## config.mk

```make
export PLATFORM = ihp-sg13g2
export DESIGN_NAME = control_cmd_dispatch_flat
export DESIGN_NICKNAME = d
export VERILOG_FILES = /design/src/rtl/control_cmd_dispatch_if.sv /design/src/rtl/control_cmd_dispatch.sv /design/src/flat_wrapper.sv
export SDC_FILE = /design/constraint.sdc
export NUM_CORES = 1
export LEC_CHECK = 0
export ABC_AREA = 1
export BUFFER_PORTS_ARGS = -buffer_cell sg13g2_buf_2
export CORE_AREA = 20 20 100 103
export DETAILED_ROUTE_END_ITERATION = 8
export DIE_AREA = 0 0 120 123
export HOLD_SLACK_MARGIN = 0.03
export PLACE_DENSITY_LB_ADDON = 0.15
export SKIP_CTS_REPAIR_TIMING = 1
export SLEW_MARGIN = 20
export SYNTH_ARGS = -nofsm -noshare
export SYNTH_HDL_FRONTEND = slang
export SYNTH_SLANG_ARGS = --single-unit
```

## constraint.sdc

```tcl
create_clock -name clk -period 1.7 [get_ports clk]
set_clock_uncertainty 0.15 [all_clocks]
set_input_delay 0.255 -clock clk [delete_from_list [all_inputs] [get_ports clk]]
set_output_delay 0.255 -clock clk [all_outputs]
set_load 0.02 [all_outputs]
```

## src/rtl/control_cmd_dispatch_if.sv

```systemverilog
// Byte-stream and sub-engine strobe bundle for control_cmd_dispatch.
// The master side is the dispatcher and the slave side is the receiver plus engine environment.
interface control_cmd_dispatch_if;
  logic [7:0] rx_data;
  logic       rx_valid;
  logic [3:0] sub_done;
  logic [3:0] sub_enable;
  logic [7:0] sub_data;

  modport master (
    input  rx_data,
    input  rx_valid,
    input  sub_done,
    output sub_enable,
    output sub_data
  );

  modport slave (
    output rx_data,
    output rx_valid,
    output sub_done,
    input  sub_enable,
    input  sub_data
  );
endinterface

```

## src/rtl/control_cmd_dispatch.sv

```systemverilog
// Decodes a leading opcode byte and routes each following byte as a 1-clk strobe to one engine until its done.
// Optional watchdog abort is built only when CMD_DISPATCH_TIMEOUT_EN is defined.
module control_cmd_dispatch #(
  parameter logic [7:0] OPCODE_0       = 8'h52,
  parameter logic [7:0] OPCODE_1       = 8'h50,
  parameter logic [7:0] OPCODE_2       = 8'h46,
  parameter logic [7:0] OPCODE_3       = 8'h42,
  parameter int         TIMEOUT_CYCLES = 4096
) (
  input  logic                          clk,
  input  logic                          reset,
  control_cmd_dispatch_if.master        bus,
  output logic                          busy,
  output logic [1:0]                    active_cmd,
  output logic [15:0]                   byte_count,
  output logic                          err_opcode,
  output logic                          err_timeout
);

  if (TIMEOUT_CYCLES < 2) begin : g_bad_timeout
    $error("control_cmd_dispatch: TIMEOUT_CYCLES must be at least 2");
  end

  typedef enum logic {IDLE, ROUTE} state_t;
  state_t state;

  logic       op_hit;
  logic [1:0] op_idx;
  logic       done_act;

  // Lowest channel wins if two opcode parameters are configured equal.
  always_comb begin
    op_hit = 1'b1;
    op_idx = 2'd0;
    if (bus.rx_data == OPCODE_0)      op_idx = 2'd0;
    else if (bus.rx_data == OPCODE_1) op_idx = 2'd1;
    else if (bus.rx_data == OPCODE_2) op_idx = 2'd2;
    else if (bus.rx_data == OPCODE_3) op_idx = 2'd3;
    else                              op_hit = 1'b0;
    done_act = bus.sub_done[active_cmd];
  end

`ifdef CMD_DISPATCH_TIMEOUT_EN
  localparam int WD_W = (TIMEOUT_CYCLES > 2) ? $clog2(TIMEOUT_CYCLES) : 1;
  logic [WD_W-1:0] wd;
`endif

  always_ff @(posedge clk or negedge reset) begin
    if (!reset) begin
      state          <= IDLE;
      bus.sub_enable <= 4'd0;
      bus.sub_data   <= 8'd0;
      busy           <= 1'b0;
      active_cmd     <= 2'd0;
      byte_count     <= 16'd0;
      err_opcode     <= 1'b0;
      err_timeout    <= 1'b0;
`ifdef CMD_DISPATCH_TIMEOUT_EN
      wd             <= '0;
`endif
    end else begin
      bus.sub_enable <= 4'd0;
      err_opcode     <= 1'b0;
      err_timeout    <= 1'b0;
      // A byte arriving with the active done is decoded as the next opcode, never forwarded.
      if (state == IDLE || done_act) begin
        if (bus.rx_valid && op_hit) begin
          state      <= ROUTE;
          busy       <= 1'b1;
          active_cmd <= op_idx;
          byte_count <= 16'd0;
`ifdef CMD_DISPATCH_TIMEOUT_EN
          wd         <= '0;
`endif
        end else begin
          state      <= IDLE;
          busy       <= 1'b0;
          err_opcode <= bus.rx_valid;
        end
      end else if (bus.rx_valid) begin
        bus.sub_enable <= 4'd1 << active_cmd;
        bus.sub_data   <= bus.rx_data;
        if (byte_count != 16'hFFFF) byte_count <= byte_count + 16'd1;
`ifdef CMD_DISPATCH_TIMEOUT_EN
        wd             <= '0;
      end else if (wd == WD_W'(TIMEOUT_CYCLES - 1)) begin
        state       <= IDLE;
        busy        <= 1'b0;
        err_timeout <= 1'b1;
      end else begin
        wd <= wd + WD_W'(1);
`endif
      end
    end
  end

endmodule

```

## src/flat_wrapper.sv

```systemverilog
// flat-port wrapper written by rule: the top's interface ports become plain ports
module control_cmd_dispatch_flat 
#(
  parameter logic [7:0] OPCODE_0       = 8'h52,
  parameter logic [7:0] OPCODE_1       = 8'h50,
  parameter logic [7:0] OPCODE_2       = 8'h46,
  parameter logic [7:0] OPCODE_3       = 8'h42,
  parameter int         TIMEOUT_CYCLES = 4096
)
  (clk, reset, busy, active_cmd, byte_count, err_opcode, err_timeout, bus_rx_data, bus_rx_valid, bus_sub_done, bus_sub_enable, bus_sub_data);
  control_cmd_dispatch_if bus_i ();
  input  logic clk;
  input  logic reset;
  output logic busy;
  output logic [1:0] active_cmd;
  output logic [15:0] byte_count;
  output logic err_opcode;
  output logic err_timeout;
  input wire logic [$bits(bus_i.rx_data)-1:0] bus_rx_data;
  input wire logic [$bits(bus_i.rx_valid)-1:0] bus_rx_valid;
  input wire logic [$bits(bus_i.sub_done)-1:0] bus_sub_done;
  output wire logic [$bits(bus_i.sub_enable)-1:0] bus_sub_enable;
  output wire logic [$bits(bus_i.sub_data)-1:0] bus_sub_data;
  assign bus_i.rx_data = bus_rx_data;
  assign bus_i.rx_valid = bus_rx_valid;
  assign bus_i.sub_done = bus_sub_done;
  assign bus_sub_enable = bus_i.sub_enable;
  assign bus_sub_data = bus_i.sub_data;
  control_cmd_dispatch #(.OPCODE_0(OPCODE_0), .OPCODE_1(OPCODE_1), .OPCODE_2(OPCODE_2), .OPCODE_3(OPCODE_3), .TIMEOUT_CYCLES(TIMEOUT_CYCLES)) u_core (.clk(clk), .reset(reset), .bus(bus_i), .busy(busy), .active_cmd(active_cmd), .byte_count(byte_count), .err_opcode(err_opcode), .err_timeout(err_timeout));
endmodule
```

==> run_results.csv, run 1 <==
group,metric,value,unit
grt,grt.total_usage,6.027,%
yosys,syn-num-nets,220,
critical_path,timing.rr.end,"u_core.byte_count[1]",
detailed_routing,drtAntennaViolNets,0,
floorplan,taps,0,
yosys,synth_area_per_cell,14.49,sq um
floorplan,num_io_pins,48,
floorplan,dieArea,0.01476,sq mm
detailed_routing,wl_per_cell,21.26,um
power,worst_ir_drop_vdd,2.725,mV
floorplan,die_w,120,um
floorplan,num_rows,21,
status,violations,"setup timing",
hold_path,holdCritStartpoint,"bus_rx_valid",
flow_run,maxCapViolCount,0,
placed_design,placed_area,0.003524,sq mm
status,outcome,"finished with violations",
clock_tree,root_buffer,"buf_4",
placed_design,post-place-cells,268,
placed_design,gp_congestion,0.4764,
final_layout,fin_area,0.003823,sq mm
critical_path,r2r_slack,-0.11,ns
power,total_power,1.643,mW
clock_tree,htree_levels,3,
floorplan,coreArea,0.006325,sq mm
yosys,synth.largest_area_cell,"dfrbpq_1",
floorplan,die_height,123,um
yosys,synth.most_common_cell,"nand2_1",
power,p_leak,167.8,nW
clock_tree,cts.clk_slew.worst_paths,0.04,ns
final_layout,fin_util,60.44,%
yosys,ys_top_cells_by_count,"nand2_1 (40), dfrbpq_1 (32), nor2_1 (31)",
placed_design,place_ws,-0.04756,ns
timing,period_needed,1.810,ns
final_layout,final-instance-count-excl-fill,297,
detailed_routing,first_iter_violations,89,
yosys,post-synth-top-area-fraction,52.78,%
yosys,synth.cell_area,0.002970,sq mm
clock_tree,clock_latency,0.22,ns
timing,fmax,552.6,MHz
placed_design,dp_hpwl,4732,um
power,power_density,429.8,mW/mm^2
hold_path,min_path_type,"input pin to flip-flop",
detailed_routing,dr_total_vias,1551,
yosys,synthesis.instances,205,
yosys,yosysUniqueCellTypes,21,
hold_path,whs_path_depth,3,
detailed_routing,wl,6314,um
timing,setup_viol,16,
detailed_routing,drtPass1Iterations,4,
yosys,ys_warn_count,1,
grt,grt_pass1_vias,1542,
clock_tree,cts_tree,"built",
critical_path,endpoint_kind,"flip-flop",
grt,grt_max_degree,9,
grt,grt_pass1_wl,9676,um
final_layout,areaGrowthSynthToFinish,28.71,%
hold_path,hold_end,"u_core.err_opcode",
final_layout,diodes,0,
timing,drv_fanout,0,
grt,grt-ovfl-total,0,
yosys,synth-seq-cells,32,
timing,grt_setup_unrepaired,"true",
timing,hold_viol,0,
clock_tree,clock_sinks,32,
detailed_routing,drc_errors,0,
timing,worst_slack,-0.1096,ns
yosys,ys_seq_area_share,52.78,%
critical_path,arrival,1.76,ns
timing,drv_slew,0,
critical_path,critPathRequiredTime,1.65,ns
yosys,synth_area_leaders,"dfrbpq_1 (53%), nand2_1 (9.8%), nor2_1 (7.6%)",
critical_path,criticalPathCategory,"flip-flop to flip-flop",
clock_tree,numCtsBuffers,9,
grt,antenna_found_initial,0,
final_layout,layout-drive-gt1-share,24.24,%
timing,slew_headroom,90.56,%
critical_path,r2r_start,"u_core.byte_count[0]",
floorplan,start_util,46.96,%
clock_tree,clockBufferDepth,2,
final_layout,num-nets-final,307,
timing,worst_pin_slew,0.2368,ns
critical_path,startpoint_type,"flip-flop",
critical_path,critPathMaxFanout,6,
yosys,ys.flop_type,"dfrbpq_1",
timing,finalCritPeriodShare,106.4,%
placed_design,portBuffers,46,
detailed_routing,vias_per_cell,5.222,
critical_path,reg2reg_depth,12,
[where the power goes]
| group | switching, mW | internal (mW) |
|---|---|---|
| combinational | 0.0714 | 0.0503 |
| clock | 0.194 | 0.240 |
| sequential | 0.0154 | 1.07 |
| total | 0.281 | 1.36 |
[registers in the layout (all words and copies together), names as in the netlist]
| register | flops |
|---|---|
| u_core.bus.sub_enable | 4 |
| u_core.byte_count | 16 |
| u_core.err_opcode | 1 |
| u_core.bus.sub_data | 8 |
| u_core.busy | 1 |
| u_core.active_cmd | 2 |
[worst max-delay path by stage]
stage                    startpoint                    end  slack [ns]  cells after the start
5_1_grt        u_core.byte_count[0]   u_core.byte_count[1]       -0.24                     12
2_1_floorplan  u_core.byte_count[0]  u_core.byte_count[14]       -0.09                     12
4_1_cts        u_core.byte_count[1]  u_core.byte_count[13]       -0.07                     11
3_3_place_gp   u_core.byte_count[2]  u_core.byte_count[11]        0.05                     11
3_5_place_dp   u_core.byte_count[1]  u_core.byte_count[13]       -0.05                     11
6_report       u_core.byte_count[0]   u_core.byte_count[1]       -0.11                     12
[routing by layer]
layer,wire length [um],global-route usage [%]
Metal2,3397,14.86
Metal3,2860,9.779
Metal4,56,0
Metal5,0,0
[critical path, cell delays in order, from the launching register on]
cell and delay [ns]:
dfrbpq_2 0.19, nand2_2 0.08, nor3_2 0.09, nand4_1 0.21
nor3_2 0.13, nand4_1 0.18, nor3_2 0.12, nand3_1 0.14
nand2_2 0.09, nand2_2 0.12, buf_4 0.12, nand2_1 0.04
nand2_1 0.05
[layout by cell type, fill, tap and decap left out]
cell type / netlist / layout
nor3_2: 3 / 3
nor2_1: 31 / 31
nand2_1: 40 / 37
nor2b_1: 2 / 2
buf_1: 6 / 41
nand4_1: 3 / 3
buf_8: 0 / 1
dfrbpq_2: 0 / 4
or2_1: 1 / 1
a22oi_1: 1 / 1
nand3_1: 23 / 23
and3_1: 1 / 1
buf_4: 1 / 10
inv_1: 25 / 25
mux2_1: 2 / 2
nand2_2: 3 / 6
nor3_1: 17 / 17
tielo: 1 / 1
nor4_1: 2 / 2
a21oi_1: 8 / 8
buf_2: 1 / 48
o21ai_1: 2 / 2
dfrbpq_1: 32 / 28
[layout make-up]
class | count | area (sq um)
Sequential cell | 32 | 1575
Multi-Input combinational cell | 139 | 1203
Fill cell | 380 | 2502
Inverter | 25 | 136.1
Clock buffer | 16 | 181.4
Tie cell | 1 | 7.258
Timing Repair Buffer | 84 | 720.3
[stage by stage]
step | TNS, ns | hold WS, ns
after floorplan | -0.9571 | 0.1765
after global placement | 0 | 0.1422
after detailed placement | -0.4607 | 0.1441
after CTS | -0.7449 | 0.04018
after global routing | -3.347 | 0.04037
final | -1.306 | 0.05453
[kinds of logic (layout without fill, tap and decap cells)]
group | count (synthesis) | count (layout) | share of synthesized area (%)
simple gates | 126 | 126 | 35.49
buf+inv | 33 | 125 | 6.842
flops | 32 | 32 | 52.78
compound gates | 11 | 11 | 3.420
mux | 2 | 2 | 1.222
other cells | 1 | 1 | 0.2444
No activity file was read; power rests on OpenSTA's default activity.
==> run 2, diff against run 1 <==
--- a/config.mk
+++ b/config.mk
@@ -7,11 +7,12 @@
 export LEC_CHECK = 0
 export ABC_AREA = 1
 export BUFFER_PORTS_ARGS = -buffer_cell sg13g2_buf_2
-export CORE_AREA = 20 20 100 103
+export CORE_AREA = 20 20 109 112
 export DETAILED_ROUTE_END_ITERATION = 8
-export DIE_AREA = 0 0 120 123
+export DIE_AREA = 0 0 129 132
 export HOLD_SLACK_MARGIN = 0.03
 export PLACE_DENSITY_LB_ADDON = 0.15
+export RECOVER_POWER = 25
 export SKIP_CTS_REPAIR_TIMING = 1
 export SLEW_MARGIN = 20
 export SYNTH_ARGS = -nofsm -noshare
==> run_results.csv, run 2 (same netlist as run 1, synthesis figures left out) <==
group,metric,value,unit
placed_design,gp_congestion,0.4748,
grt,grt_pass1_vias,1571,
placed_design,portBuffers,46,
final_layout,fin_util,49.31,%
timing,slew_headroom,91.74,%
clock_tree,cts.clk_slew.worst_paths,0.04,ns
floorplan,dieArea,0.01703,sq mm
floorplan,num_rows,23,
critical_path,r2r_slack,0.05,ns
timing,drv_slew,0,
power,p_leak,256.2,nW
final_layout,layout_commonest_cell,"buf_2",
detailed_routing,drtPass1Iterations,4,
timing,hold_viol,0,
final_layout,regArea,0.001575,sq mm
critical_path,critPathRequiredTime,1.66,ns
final_layout,num-nets-final,302,
floorplan,start_util,38.47,%
timing,setup_viol,0,
critical_path,critPathMaxFanout,5,
critical_path,r2r_start,"u_core.byte_count[0]",
final_layout,fillCellCount,490,
timing,grt_setup_unrepaired,"true",
timing,period_needed,1.653,ns
timing,fmax,604.8,MHz
clock_tree,clock_sinks,32,
detailed_routing,wl_per_cell,21.30,um
grt,grt.total_usage,5.156,%
clock_tree,htree_levels,3,
timing,holdWs,0.05329,ns
floorplan,die_height,132,um
detailed_routing,dr_total_vias,1514,
grt,antenna_found_initial,0,
floorplan,coreArea,0.007720,sq mm
floorplan,taps,0,
placed_design,dp_hpwl,4812,um
power,total_power,1.635,mW
detailed_routing,drtAntennaViolNets,0,
clock_tree,clock_latency,0.23,ns
status,outcome,"finished, final reports clean",
timing,finalCritPeriodShare,97.26,%
critical_path,endpoint_kind,"flip-flop",
hold_path,holdCritStartpoint,"bus_rx_valid",
final_layout,top_register,"u_core.byte_count",
final_layout,largest_reg_flops,16,
clock_tree,clockBufferDepth,2,
placed_design,post-place-cells,269,
clock_tree,cts_tree,"built",
final_layout,largestRegisters,"u_core.byte_count x16, u_core.bus.sub_data x8, u_core.bus.sub_enable x4",
final_layout,final_cell_mix,"buf_2 (50), nand2_1 (39), buf_1 (32)",
timing,worst_slack,0.04657,ns
final_layout,diodes,0,
final_layout,layout-drive-gt1-share,25.34,%
power,power_density,429.5,mW/mm^2
timing,drv_fanout,0,
grt,grt_max_degree,9,
power,worst_ir_drop_vdd,7.143,mV
floorplan,num_io_pins,48,
critical_path,startpoint_type,"flip-flop",
detailed_routing,first_iter_violations,50,
critical_path,arrival,1.61,ns
placed_design,placed_area,0.003529,sq mm
floorplan,die_w,129,um
final_layout,areaGrowthSynthToFinish,28.16,%
final_layout,fin_area,0.003807,sq mm
hold_path,min_path_type,"input pin to flip-flop",
detailed_routing,wl,6219,um
detailed_routing,vias_per_cell,5.185,
final_layout,final-instance-count-excl-fill,292,
timing,worst_pin_slew,0.2072,ns
clock_tree,root_buffer,"buf_4",
critical_path,startpoint,"u_core.byte_count[0]",
flow_run,maxCapViolCount,0,
grt,grt-ovfl-total,0,
grt,grt_pass1_wl,9655,um
detailed_routing,drc_errors,0,
timing,setup_tns,0,ns
final_layout,multi_input_area,0.001196,sq mm
clock_tree,numCtsBuffers,9,
critical_path,criticalPathCategory,"flip-flop to flip-flop",
placed_design,place_ws,0.04248,ns
[run 2: layout make-up]
cell class | instances | area share [%]
Clock buffer | 16 | 4.766
Inverter | 25 | 3.575
Multi-Input combinational cell | 139 | 31.41
Sequential cell | 32 | 41.37
Tie cell | 1 | 0.1907
Timing Repair Buffer | 79 | 18.68
[run 2: path summary, 6_finish.rpt]
path / end / cells past startpoint
setup / recovery: u_core.byte_count[8] / 12
min in group asynchronous: u_core.err_opcode / 1
hold / removal: u_core.err_opcode / 3
setup reg to reg: u_core.byte_count[8] / 12
max in group asynchronous: u_core.bus.sub_enable[3] / 2
hold reg to reg: u_core.bus.sub_data[6] / 2
[run 2: power by group]
part	total, mW	switching [mW]	internal (mW)
Clock	0.426	0.186	0.239
Combinational	0.122	0.0710	0.0510
Sequential	1.09	0.0146	1.07
[run 2: layer usage]
| layer | routed length (um) | global-route usage [%] |
|---|---|---|
| Metal2 | 3391 | 12.77 |
| Metal3 | 2779 | 8.283 |
| Metal4 | 47 | 0 |
| Metal5 | 0 | 0 |
[run 2: worst max-delay path: stages, from the launching register on]
cell and delay [ns]:
dfrbpq_2 0.20, nand2_2 0.08, nor3_2 0.09, nand4_1 0.15, nor3_2 0.11, nand4_1 0.16
nor3_2 0.11, nand3_1 0.13, nand2_2 0.07, buf_2 0.10, buf_8 0.08, nand3_1 0.07
nand2_1 0.05
==> run 3, diff against run 2 <==
--- a/config.mk
+++ b/config.mk
@@ -7,9 +7,9 @@
 export LEC_CHECK = 0
 export ABC_AREA = 1
 export BUFFER_PORTS_ARGS = -buffer_cell sg13g2_buf_2
-export CORE_AREA = 20 20 109 112
+export CORE_AREA = 20 20 100 103
 export DETAILED_ROUTE_END_ITERATION = 8
-export DIE_AREA = 0 0 129 132
+export DIE_AREA = 0 0 120 123
 export HOLD_SLACK_MARGIN = 0.03
 export PLACE_DENSITY_LB_ADDON = 0.15
 export RECOVER_POWER = 25
==> run_results.csv, run 3 (same netlist as run 1, synthesis figures left out) <==
group,metric,value,unit
placed_design,place_ws,-0.04756,ns
timing,period_needed,1.810,ns
detailed_routing,drtPass1Iterations,4,
critical_path,critPathRequiredTime,1.65,ns
clock_tree,clock_latency,0.22,ns
detailed_routing,drtAntennaViolNets,0,
placed_design,portBuffers,46,
timing,worst_slack,-0.1096,ns
final_layout,layout-drive-gt1-share,23.91,%
power,clkPwrFrac,26.4,%
power,power_density,429.9,mW/mm^2
floorplan,num_io_pins,48,
final_layout,areaGrowthSynthToFinish,28.65,%
clock_tree,clock_sinks,32,
floorplan,num_rows,21,
power,p_leak,167.7,nW
detailed_routing,dr_total_vias,1551,
detailed_routing,vias_per_cell,5.222,
floorplan,taps,0,
final_layout,top_register,"u_core.byte_count",
clock_tree,clockBufferDepth,2,
placed_design,dp_hpwl,4732,um
clock_tree,root_buffer,"buf_4",
critical_path,crit_family,"simple AND/OR/NAND/NOR gates",
timing,worst_pin_slew,0.2371,ns
final_layout,largest_reg_flops,16,
power,worst_ir_drop_vdd,4.525,mV
timing,finalCritPeriodShare,106.4,%
critical_path,critPathMaxFanout,6,
detailed_routing,wl_per_cell,21.25,um
detailed_routing,wl,6311,um
critical_path,crit_chain,"nand2_2 -> nor3_2 -> nand4_1 -> nor3_2 -> nand4_1 -> nor3_2 -> nand3_1 -> nand2_2 -> nand2_2 -> buf_4 -> nand2_1 -> nand2_1",
clock_tree,htree_levels,3,
power,seqPwrFrac,66.2,%
timing,drv_slew,0,
status,outcome,"finished with violations",
power,p_sw,0.2810,mW
floorplan,dieArea,0.01476,sq mm
power,netSwitchingFraction,17.10,%
critical_path,criticalPathCategory,"flip-flop to flip-flop",
floorplan,die_height,123,um
clock_tree,numCtsBuffers,9,
detailed_routing,first_iter_violations,89,
final_layout,num-nets-final,307,
final_layout,fillCellCount,380,
grt,grt_max_degree,9,
final_layout,layout_commonest_cell,"buf_2",
floorplan,coreArea,0.006325,sq mm
power,total_power,1.643,mW
clock_tree,cts.clk_slew.worst_paths,0.04,ns
critical_path,arrival,1.76,ns
timing,setup_viol,16,
placed_design,gp_congestion,0.4764,
critical_path,max_stage_delay,0.21,ns
timing,fmax,552.6,MHz
power,cell_internal_pwr,1.362,mW
critical_path,critical_path.slowest_cell,"nand4_1",
grt,grt_pass1_vias,1542,
critical_path,endpoint_kind,"flip-flop",
critical_path,startpoint_type,"flip-flop",
floorplan,die_w,120,um
hold_path,min_path_type,"input pin to flip-flop",
detailed_routing,drc_errors,0,
status,violations,"setup timing",
timing,drv_fanout,0,
final_layout,fin_util,60.41,%
clock_tree,cts_tree,"built",
final_layout,final_cell_mix,"buf_2 (47), buf_1 (42), nand2_1 (37)",
timing,hold_viol,0,
power,combPwrFrac,7.4,%
grt,grt.total_usage,6.027,%
final_layout,diodes,0,
timing,slew_headroom,90.55,%
flow_run,maxCapViolCount,0,
timing,grt_setup_unrepaired,"true",
critical_path,cp_num_buf_inv,1,
final_layout,largestRegisters,"u_core.byte_count x16, u_core.bus.sub_data x8, u_core.bus.sub_enable x4",
grt,grt_pass1_wl,9676,um
grt,grt-ovfl-total,0,
grt,antenna_found_initial,0,
floorplan,start_util,46.96,%
## run 3: power groups by stage
stage	clock, mW	sequential (mW)	combinational, mW
finish	0.434	1.09	0.122
global route	0.482	1.09	0.136
CTS	0.445	1.09	0.124
detailed placement	0	1.10	0.124
global placement	0	1.10	0.123
floorplan	0	1.12	0.0335
## run 3: final timing paths
| check | cells after the start | start | end | slack [ns] |
|---|---|---|---|---|
| max in group asynchronous | 2 | reset | u_core.byte_count[0] | 0.86 |
| min in group asynchronous | 1 | reset | u_core.byte_count[6] | 0.24 |
| max | 12 | u_core.byte_count[0] | u_core.byte_count[1] | -0.11 |
| max reg2reg | 12 | u_core.byte_count[0] | u_core.byte_count[1] | -0.11 |
| min | 3 | bus_rx_valid | u_core.err_opcode | 0.05 |
| min reg2reg | 2 | u_core.bus.sub_data[4] | u_core.bus.sub_data[4] | 0.16 |
## run 3: worst reg2reg max path: stages, from the launching register on
cell,delay (ns)
dfrbpq_2,0.19
nand2_2,0.08
nor3_2,0.09
nand4_1,0.21
nor3_2,0.13
nand4_1,0.18
nor3_2,0.12
nand3_1,0.14
nand2_2,0.09
nand2_2,0.12
buf_4,0.12
nand2_1,0.04
nand2_1,0.05
## run 3: area by class of cell
type | instances | area, sq um | share of cell area, %
Tie cell | 1 | 7.258 | 0.1899
Sequential cell | 32 | 1575 | 41.22
Multi-Input combinational cell | 139 | 1203 | 31.48
Inverter | 25 | 136.1 | 3.561
Clock buffer | 16 | 181.4 | 4.748
Timing Repair Buffer | 84 | 718.5 | 18.80
## run 3: per-stage QoR
step	hold WS [ns]	cell area, sq um	instances	setup TNS, ns
6_report	0.05453	3821	297	-1.306
4_1_cts	0.04018	3705	284	-0.7449
3_5_place_dp	0.1441	3524	268	-0.4607
5_1_grt	0.04037	3821	297	-3.347
2_1_floorplan	0.1765	2977	205	-0.9571
3_3_place_gp	0.1422	3524	268	0
## run 3: metal layers
layer	track usage (%)	wire [um]	share of wire [%]
Metal3	9.779	2857	45
Metal4	0	56	0.89
Metal5	0	0	0
Metal2	14.86	3396	54
